[src/rtl/fetch_stage.sv]
// Instruction fetch stage: PC, IF/ID register, and a four-state memory request FSM.
// Define FETCH_PERF_CNT_EN to add the fetch_count/flush_count performance counters.
module fetch_stage (
  input  logic        clk,
  input  logic        rst,
  input  logic        pcSrc,
  input  logic        jORb,
  input  logic        pcWrite,
  input  logic        ifidWrite,
  input  logic        ifidFlush,
  output logic        imem_req,
  output logic [31:0] imem_addr,
  input  logic        imem_ready,
  input  logic [31:0] imem_rdata,
  output logic [31:0] INS,
  output logic [31:0] ID_pc4
`ifdef FETCH_PERF_CNT_EN
  ,
  output logic [31:0] fetch_count,
  output logic [31:0] flush_count
`endif
);

  typedef enum logic [1:0] {ST_IDLE, ST_REQ, ST_HOLD, ST_DROP} state_t;

  state_t      state_q, state_d;
  logic [31:0] pc_q, pc_d;
  logic [31:0] imem_addr_q, imem_addr_d;
  logic        imem_req_q, imem_req_d;
  logic [31:0] ins_q, ins_d;
  logic [31:0] id_pc4_q, id_pc4_d;
  logic [31:0] hold_q, hold_d;
  logic [31:0] pc_plus4;
  logic [31:0] jump_target;
  logic [31:0] branch_target;
  logic [31:0] target;

  // Redirect targets are computed from the instruction currently sitting in IF/ID.
  always_comb begin
    pc_plus4      = pc_q + 32'd4;
    jump_target   = {id_pc4_q[31:28], ins_q[25:0], 2'b00};
    branch_target = id_pc4_q + {{14{ins_q[15]}}, ins_q[15:0], 2'b00};
    target        = jORb ? branch_target : jump_target;
  end

  always_comb begin
    state_d  = state_q;
    pc_d     = pc_q;
    ins_d    = ins_q;
    id_pc4_d = id_pc4_q;
    hold_d   = hold_q;
    case (state_q)
      ST_IDLE: state_d = ST_REQ;
      ST_REQ: begin
        if (pcSrc) begin
          pc_d = target;
          if (imem_ready) begin
            ins_d = 32'h0;
          end else begin
            state_d = ST_DROP;
          end
        end else if (imem_ready) begin
          if (pcWrite && ifidWrite) begin
            ins_d    = imem_rdata;
            id_pc4_d = pc_plus4;
            pc_d     = pc_plus4;
          end else begin
            hold_d  = imem_rdata;
            state_d = ST_HOLD;
          end
        end
      end
      ST_HOLD: begin
        if (pcSrc) begin
          pc_d    = target;
          ins_d   = 32'h0;
          state_d = ST_REQ;
        end else if (pcWrite && ifidWrite) begin
          ins_d    = hold_q;
          id_pc4_d = pc_plus4;
          pc_d     = pc_plus4;
          state_d  = ST_REQ;
        end
      end
      ST_DROP: begin
        // The in-flight word belongs to the old path; only the PC may move here.
        if (pcSrc) pc_d = target;
        if (imem_ready) state_d = ST_REQ;
      end
      default: state_d = ST_IDLE;
    endcase
    if (ifidFlush) begin
      ins_d    = 32'h0;
      id_pc4_d = id_pc4_q;
    end
    imem_req_d  = (state_d == ST_REQ) || (state_d == ST_DROP);
    imem_addr_d = (state_d == ST_REQ) ? pc_d : imem_addr_q;
  end

  always_ff @(posedge clk or posedge rst) begin
    if (rst) begin
      state_q     <= ST_IDLE;
      pc_q        <= 32'h0;
      imem_addr_q <= 32'h0;
      imem_req_q  <= 1'b0;
      ins_q       <= 32'h0;
      id_pc4_q    <= 32'h0;
      hold_q      <= 32'h0;
    end else begin
      state_q     <= state_d;
      pc_q        <= pc_d;
      imem_addr_q <= imem_addr_d;
      imem_req_q  <= imem_req_d;
      ins_q       <= ins_d;
      id_pc4_q    <= id_pc4_d;
      hold_q      <= hold_d;
    end
  end

  assign imem_req  = imem_req_q;
  assign imem_addr = imem_addr_q;
  assign INS       = ins_q;
  assign ID_pc4    = id_pc4_q;

`ifdef FETCH_PERF_CNT_EN
  logic        data_avail;
  logic        fetch_inc;
  logic        flush_inc;
  logic [31:0] fetch_count_q, fetch_count_d;
  logic [31:0] flush_count_q, flush_count_d;

  // A word is available from memory in REQ or from the hold buffer in HOLD.
  always_comb begin
    data_avail    = ((state_q == ST_REQ) && imem_ready) || (state_q == ST_HOLD);
    fetch_inc     = data_avail && !pcSrc && !ifidFlush && pcWrite && ifidWrite;
    flush_inc     = ifidFlush || (data_avail && pcSrc);
    fetch_count_d = fetch_count_q + {31'h0, fetch_inc};
    flush_count_d = flush_count_q + {31'h0, flush_inc};
  end

  always_ff @(posedge clk or posedge rst) begin
    if (rst) begin
      fetch_count_q <= 32'h0;
      flush_count_q <= 32'h0;
    end else begin
      fetch_count_q <= fetch_count_d;
      flush_count_q <= flush_count_d;
    end
  end

  assign fetch_count = fetch_count_q;
  assign flush_count = flush_count_q;
`endif

endmodule

[config.mk]
export PLATFORM = ihp-sg13g2
export DESIGN_NAME = fetch_stage
export DESIGN_NICKNAME = d
export VERILOG_FILES = /design/src/rtl/fetch_stage.sv
export SDC_FILE = /design/constraint.sdc
export NUM_CORES = 1
export LEC_CHECK = 0
export ABC_AREA = 1
export ABC_CLOCK_PERIOD_IN_PS = 3550
export BUFFER_PORTS_ARGS = -buffer_cell sg13g2_buf_2
export CAP_MARGIN = 30
export CORE_MARGIN = 20
export CORE_UTILIZATION = 45
export DETAILED_ROUTE_END_ITERATION = 16
export MAX_ROUTING_LAYER = Metal4
export PLACE_DENSITY = 0.69
export SLEW_MARGIN = 20
export SYNTH_ARGS = -nofsm -noshare
export SYNTH_HDL_FRONTEND = slang
export SYNTH_SLANG_ARGS = --single-unit
export TNS_END_PERCENT = 20
[constraint.sdc]
create_clock -name clk -period 3.55 [get_ports clk]
set_input_delay 0.355 -clock clk [delete_from_list [all_inputs] [get_ports clk]]
set_output_delay 0.355 -clock clk [all_outputs]
set_load 0.05 [all_outputs]
==> results.py <==
metrics = {
    "yosys": {
        "postSynthAreaPerCell_um2": 14.5,
        "ys_seq_area_frac": 0.492,
        "synth_cells": 1111,
        "yosysTopAreaCellShare": 0.492,
        "synth_cell_types": 28,
        "synth-warning-count": 1,
        "synth_area_um2": 16100,
        "ys_ff_latch": 162,
        "syn-num-nets": 1151,
        "yosysTopAreaCell": "dfrbpq_1",
        "ys_top_cells_by_area": "dfrbpq_1 49%, nand2_1 8.6%, o21ai_1 7.6%",
    },
    "floorplanning": {
        "dieWidth_um": 229,
        "core_area_um2": 35000,
        "start_util": 0.461,
        "n_tap_cell": 0,
        "rows": 49,
        "dieHeight_um": 229,
        "die_area_um2": 52600,
        "ios": 137,
    },
    "layout": {
        "final_common_cell": "nand2_1",
        "stdcell_area_um2": 19100,
        "final.fill_count": 1992,
        "layout_common_cells": "191 x nand2_1, 162 x dfrbpq_1, 146 x inv_1",
        "seqCellArea_um2": 7940,
        "fin_util": 0.546,
        "multiInputGateArea_um2": 6970,
        "stdcell_count": 1337,
        "nNetsFinal": 1377,
        "drive_above_1_share": 0.162,
        "n_antenna_cell": 0,
        "area_growth_pct": 18.5,
    },
    "drt": {
        "wl_per_cell_um": 26.5,
        "routed_via_density": 6.04,
        "dr.first_iter.drc_count": 397,
        "vias": 8070,
        "drc": 0,
        "first_pass_iters": 4,
        "ant_nets": 0,
        "drt-total-wl_mm": 35.5,
    },
    "cts": {
        "post_cts_resized": 0,
        "path_clk_slew_ns": 0.03,
        "cts_setup_buffers": 0,
        "postCtsHoldBufs": 0,
        "clockBufferDepth": 3,
        "tritoncts": "done",
        "numCtsBuffers": 49,
        "cts.sinks": 162,
        "clk_latency_ns": 0.37,
        "clk_root_buffer_cell": "buf_8",
        "cts_max_level": 5,
    },
    "worst_hold_path": {
        "hold_class": "in -> reg",
        "whs_endpoint": "hold_q[5]",
        "hp-start": "imem_rdata[5]",
        "holdPathStages": 3,
    },
    "global_route": {
        "grt_pass1_wl_mm": 54.2,
        "grt_pass1_vias": 8222,
        "grt_max_degree": 17,
        "groute.usage.overall": 0.124,
        "grt_overflow": 0,
        "antenna_found_initial": 0,
    },
    "worst_setup_path": {
        "timing.rr.start": "pc_q[2]",
        "critPathKind": "reg -> reg",
        "crit_path_end_kind": "flop",
        "crit_top_cell": "nand2_2",
        "r2r_slack_ns": 0.50,
        "critPathMaxStageDelay_ns": 0.23,
        "setup.worst_path.start_class": "flop",
        "crit_fanout": 6,
        "r2r-end": "imem_addr[31]",
        "cpMaxStageDelayCell": "dfrbpq_1",
        "crit_arrival_ns": 3.31,
        "r2r_cells": 31,
        "required_ns": 3.81,
    },
    "status": {
        "violations": "max-fanout violations",
        "outcome": "finished, violations left",
    },
    "timing": {
        "rsz0062_at_grt": "no",
        "slew_headroom": 0.835,
        "final-setup-viol-count": 0,
        "drv_fanout": 1,
        "period_share": 0.858,
        "max_freq_mhz": 328,
        "hold_viol_final": 0,
        "skew_ns": 0.00870,
        "setup-tns-final_ns": 0,
        "worst_pin_slew_ns": 0.413,
        "period_needed_ns": 3.05,
        "maxSlewViolCount": 0,
        "hold_ws_ns": 0.168,
        "fin_ws_ns": 0.502,
    },
    "placement": {
        "numPortBuffers": 136,
        "place_inst": 1286,
        "place.gp.congestion": 0.636,
        "pre_cts_ws_ns": 0.556,
        "dp_hpwl_mm": 27.8,
        "dpl_cell_area_um2": 17600,
    },
    "pwr": {
        "cellLeakagePower_nw": 1100,
        "power_density_nw_per_um2": 355,
        "power.total_mw": 6.79,
        "ir_drop_mv": 6.35,
    },
    "flow_run": {
        "maxCapViolCount": 0,
    },
}
-- state kept, by name, summed over array words and instances (netlist names) --
| name | cells |
|---|---|
| ID_pc4 | 32 |
| INS | 32 |
| hold_q | 32 |
| imem_addr | 32 |
| pc_q | 32 |
| state_q | 2 |
-- logic make-up (layout without fill, tap and decap cells) --
kind of cell,count (synthesis),count (layout),synth area share
simple gates,392,392,0.194
compound gates,283,283,0.163
buf+inv,199,425,0.0770
flops,162,162,0.492
xor+xnor,42,42,0.0378
mux,33,33,0.0371
-- worst max-delay path, delay by kind of cell (launching register included) --
family,cells,cell delay (ns)
AO/OA/AOI/OAI,1,0.10
AND/OR/NAND/NOR,30,2.61
flip-flops,1,0.23
-- metal layers --
| layer | track usage | share of wire | vias up | wire (um) |
|---|---|---|---|---|
| Metal2 | 0.220 | 0.52 | 3676 | 18400 |
| Metal3 | 0.145 | 0.45 | 203 | 15900 |
| Metal1 | - | - | 4191 | - |
| Metal4 | 0.00185 | 0.034 | 0 | 1210 |
| Metal5 | - | 0 | - | 0 |
-- cell usage after synthesis --
| library cell | count |
|---|---|
| a22oi_1 | 12 |
| nand3_1 | 55 |
| a21o_1 | 7 |
| nor3_2 | 1 |
| a21oi_1 | 126 |
| nor2b_1 | 11 |
| o21ai_1 | 136 |
| buf_1 | 50 |
| mux2_1 | 33 |
| a221oi_1 | 2 |
| buf_4 | 1 |
| inv_1 | 144 |
| nand2_2 | 15 |
| nand3b_1 | 4 |
| dfrbpq_1 | 162 |
| nor2b_2 | 3 |
| nand2_1 | 191 |
| or2_2 | 1 |
| and2_1 | 1 |
| nor2_2 | 8 |
| nor3_1 | 5 |
| nand2b_1 | 9 |
| buf_8 | 3 |
| inv_4 | 1 |
| nor2_1 | 87 |
| xnor2_1 | 19 |
| xor2_1 | 23 |
| and3_1 | 1 |
-- how the worst max path moves through the flow --
stage	start	endpoint	slack [ns]	cells past startpoint
global placement	pc_q[2]	imem_addr[31]	0.68	31
CTS	pc_q[2]	imem_addr[31]	0.54	31
global route	pc_q[2]	imem_addr[31]	0.19	31
finish	pc_q[2]	imem_addr[31]	0.50	31
floorplan	rst	ID_pc4[0]	0.23	1
detailed placement	pc_q[2]	imem_addr[31]	0.56	31
-- final cells by class --
| type | instances | share of cell area |
|---|---|---|
| flip-flops and latches | 162 | 0.415 |
| repair buffers | 229 | 0.100 |
| multi-input cells | 750 | 0.364 |
| inverters | 145 | 0.0416 |
| clock inverters | 2 | 0.000569 |
| clock buffers | 49 | 0.0787 |
-- where the power goes --
part	total, mW	internal, mW	switching (mW)
logic	1.57	0.505	1.07
registers	3.27	3.06	0.208
clock network	1.96	1.34	0.620
Note: power is estimated with default switching activity, not from simulation.
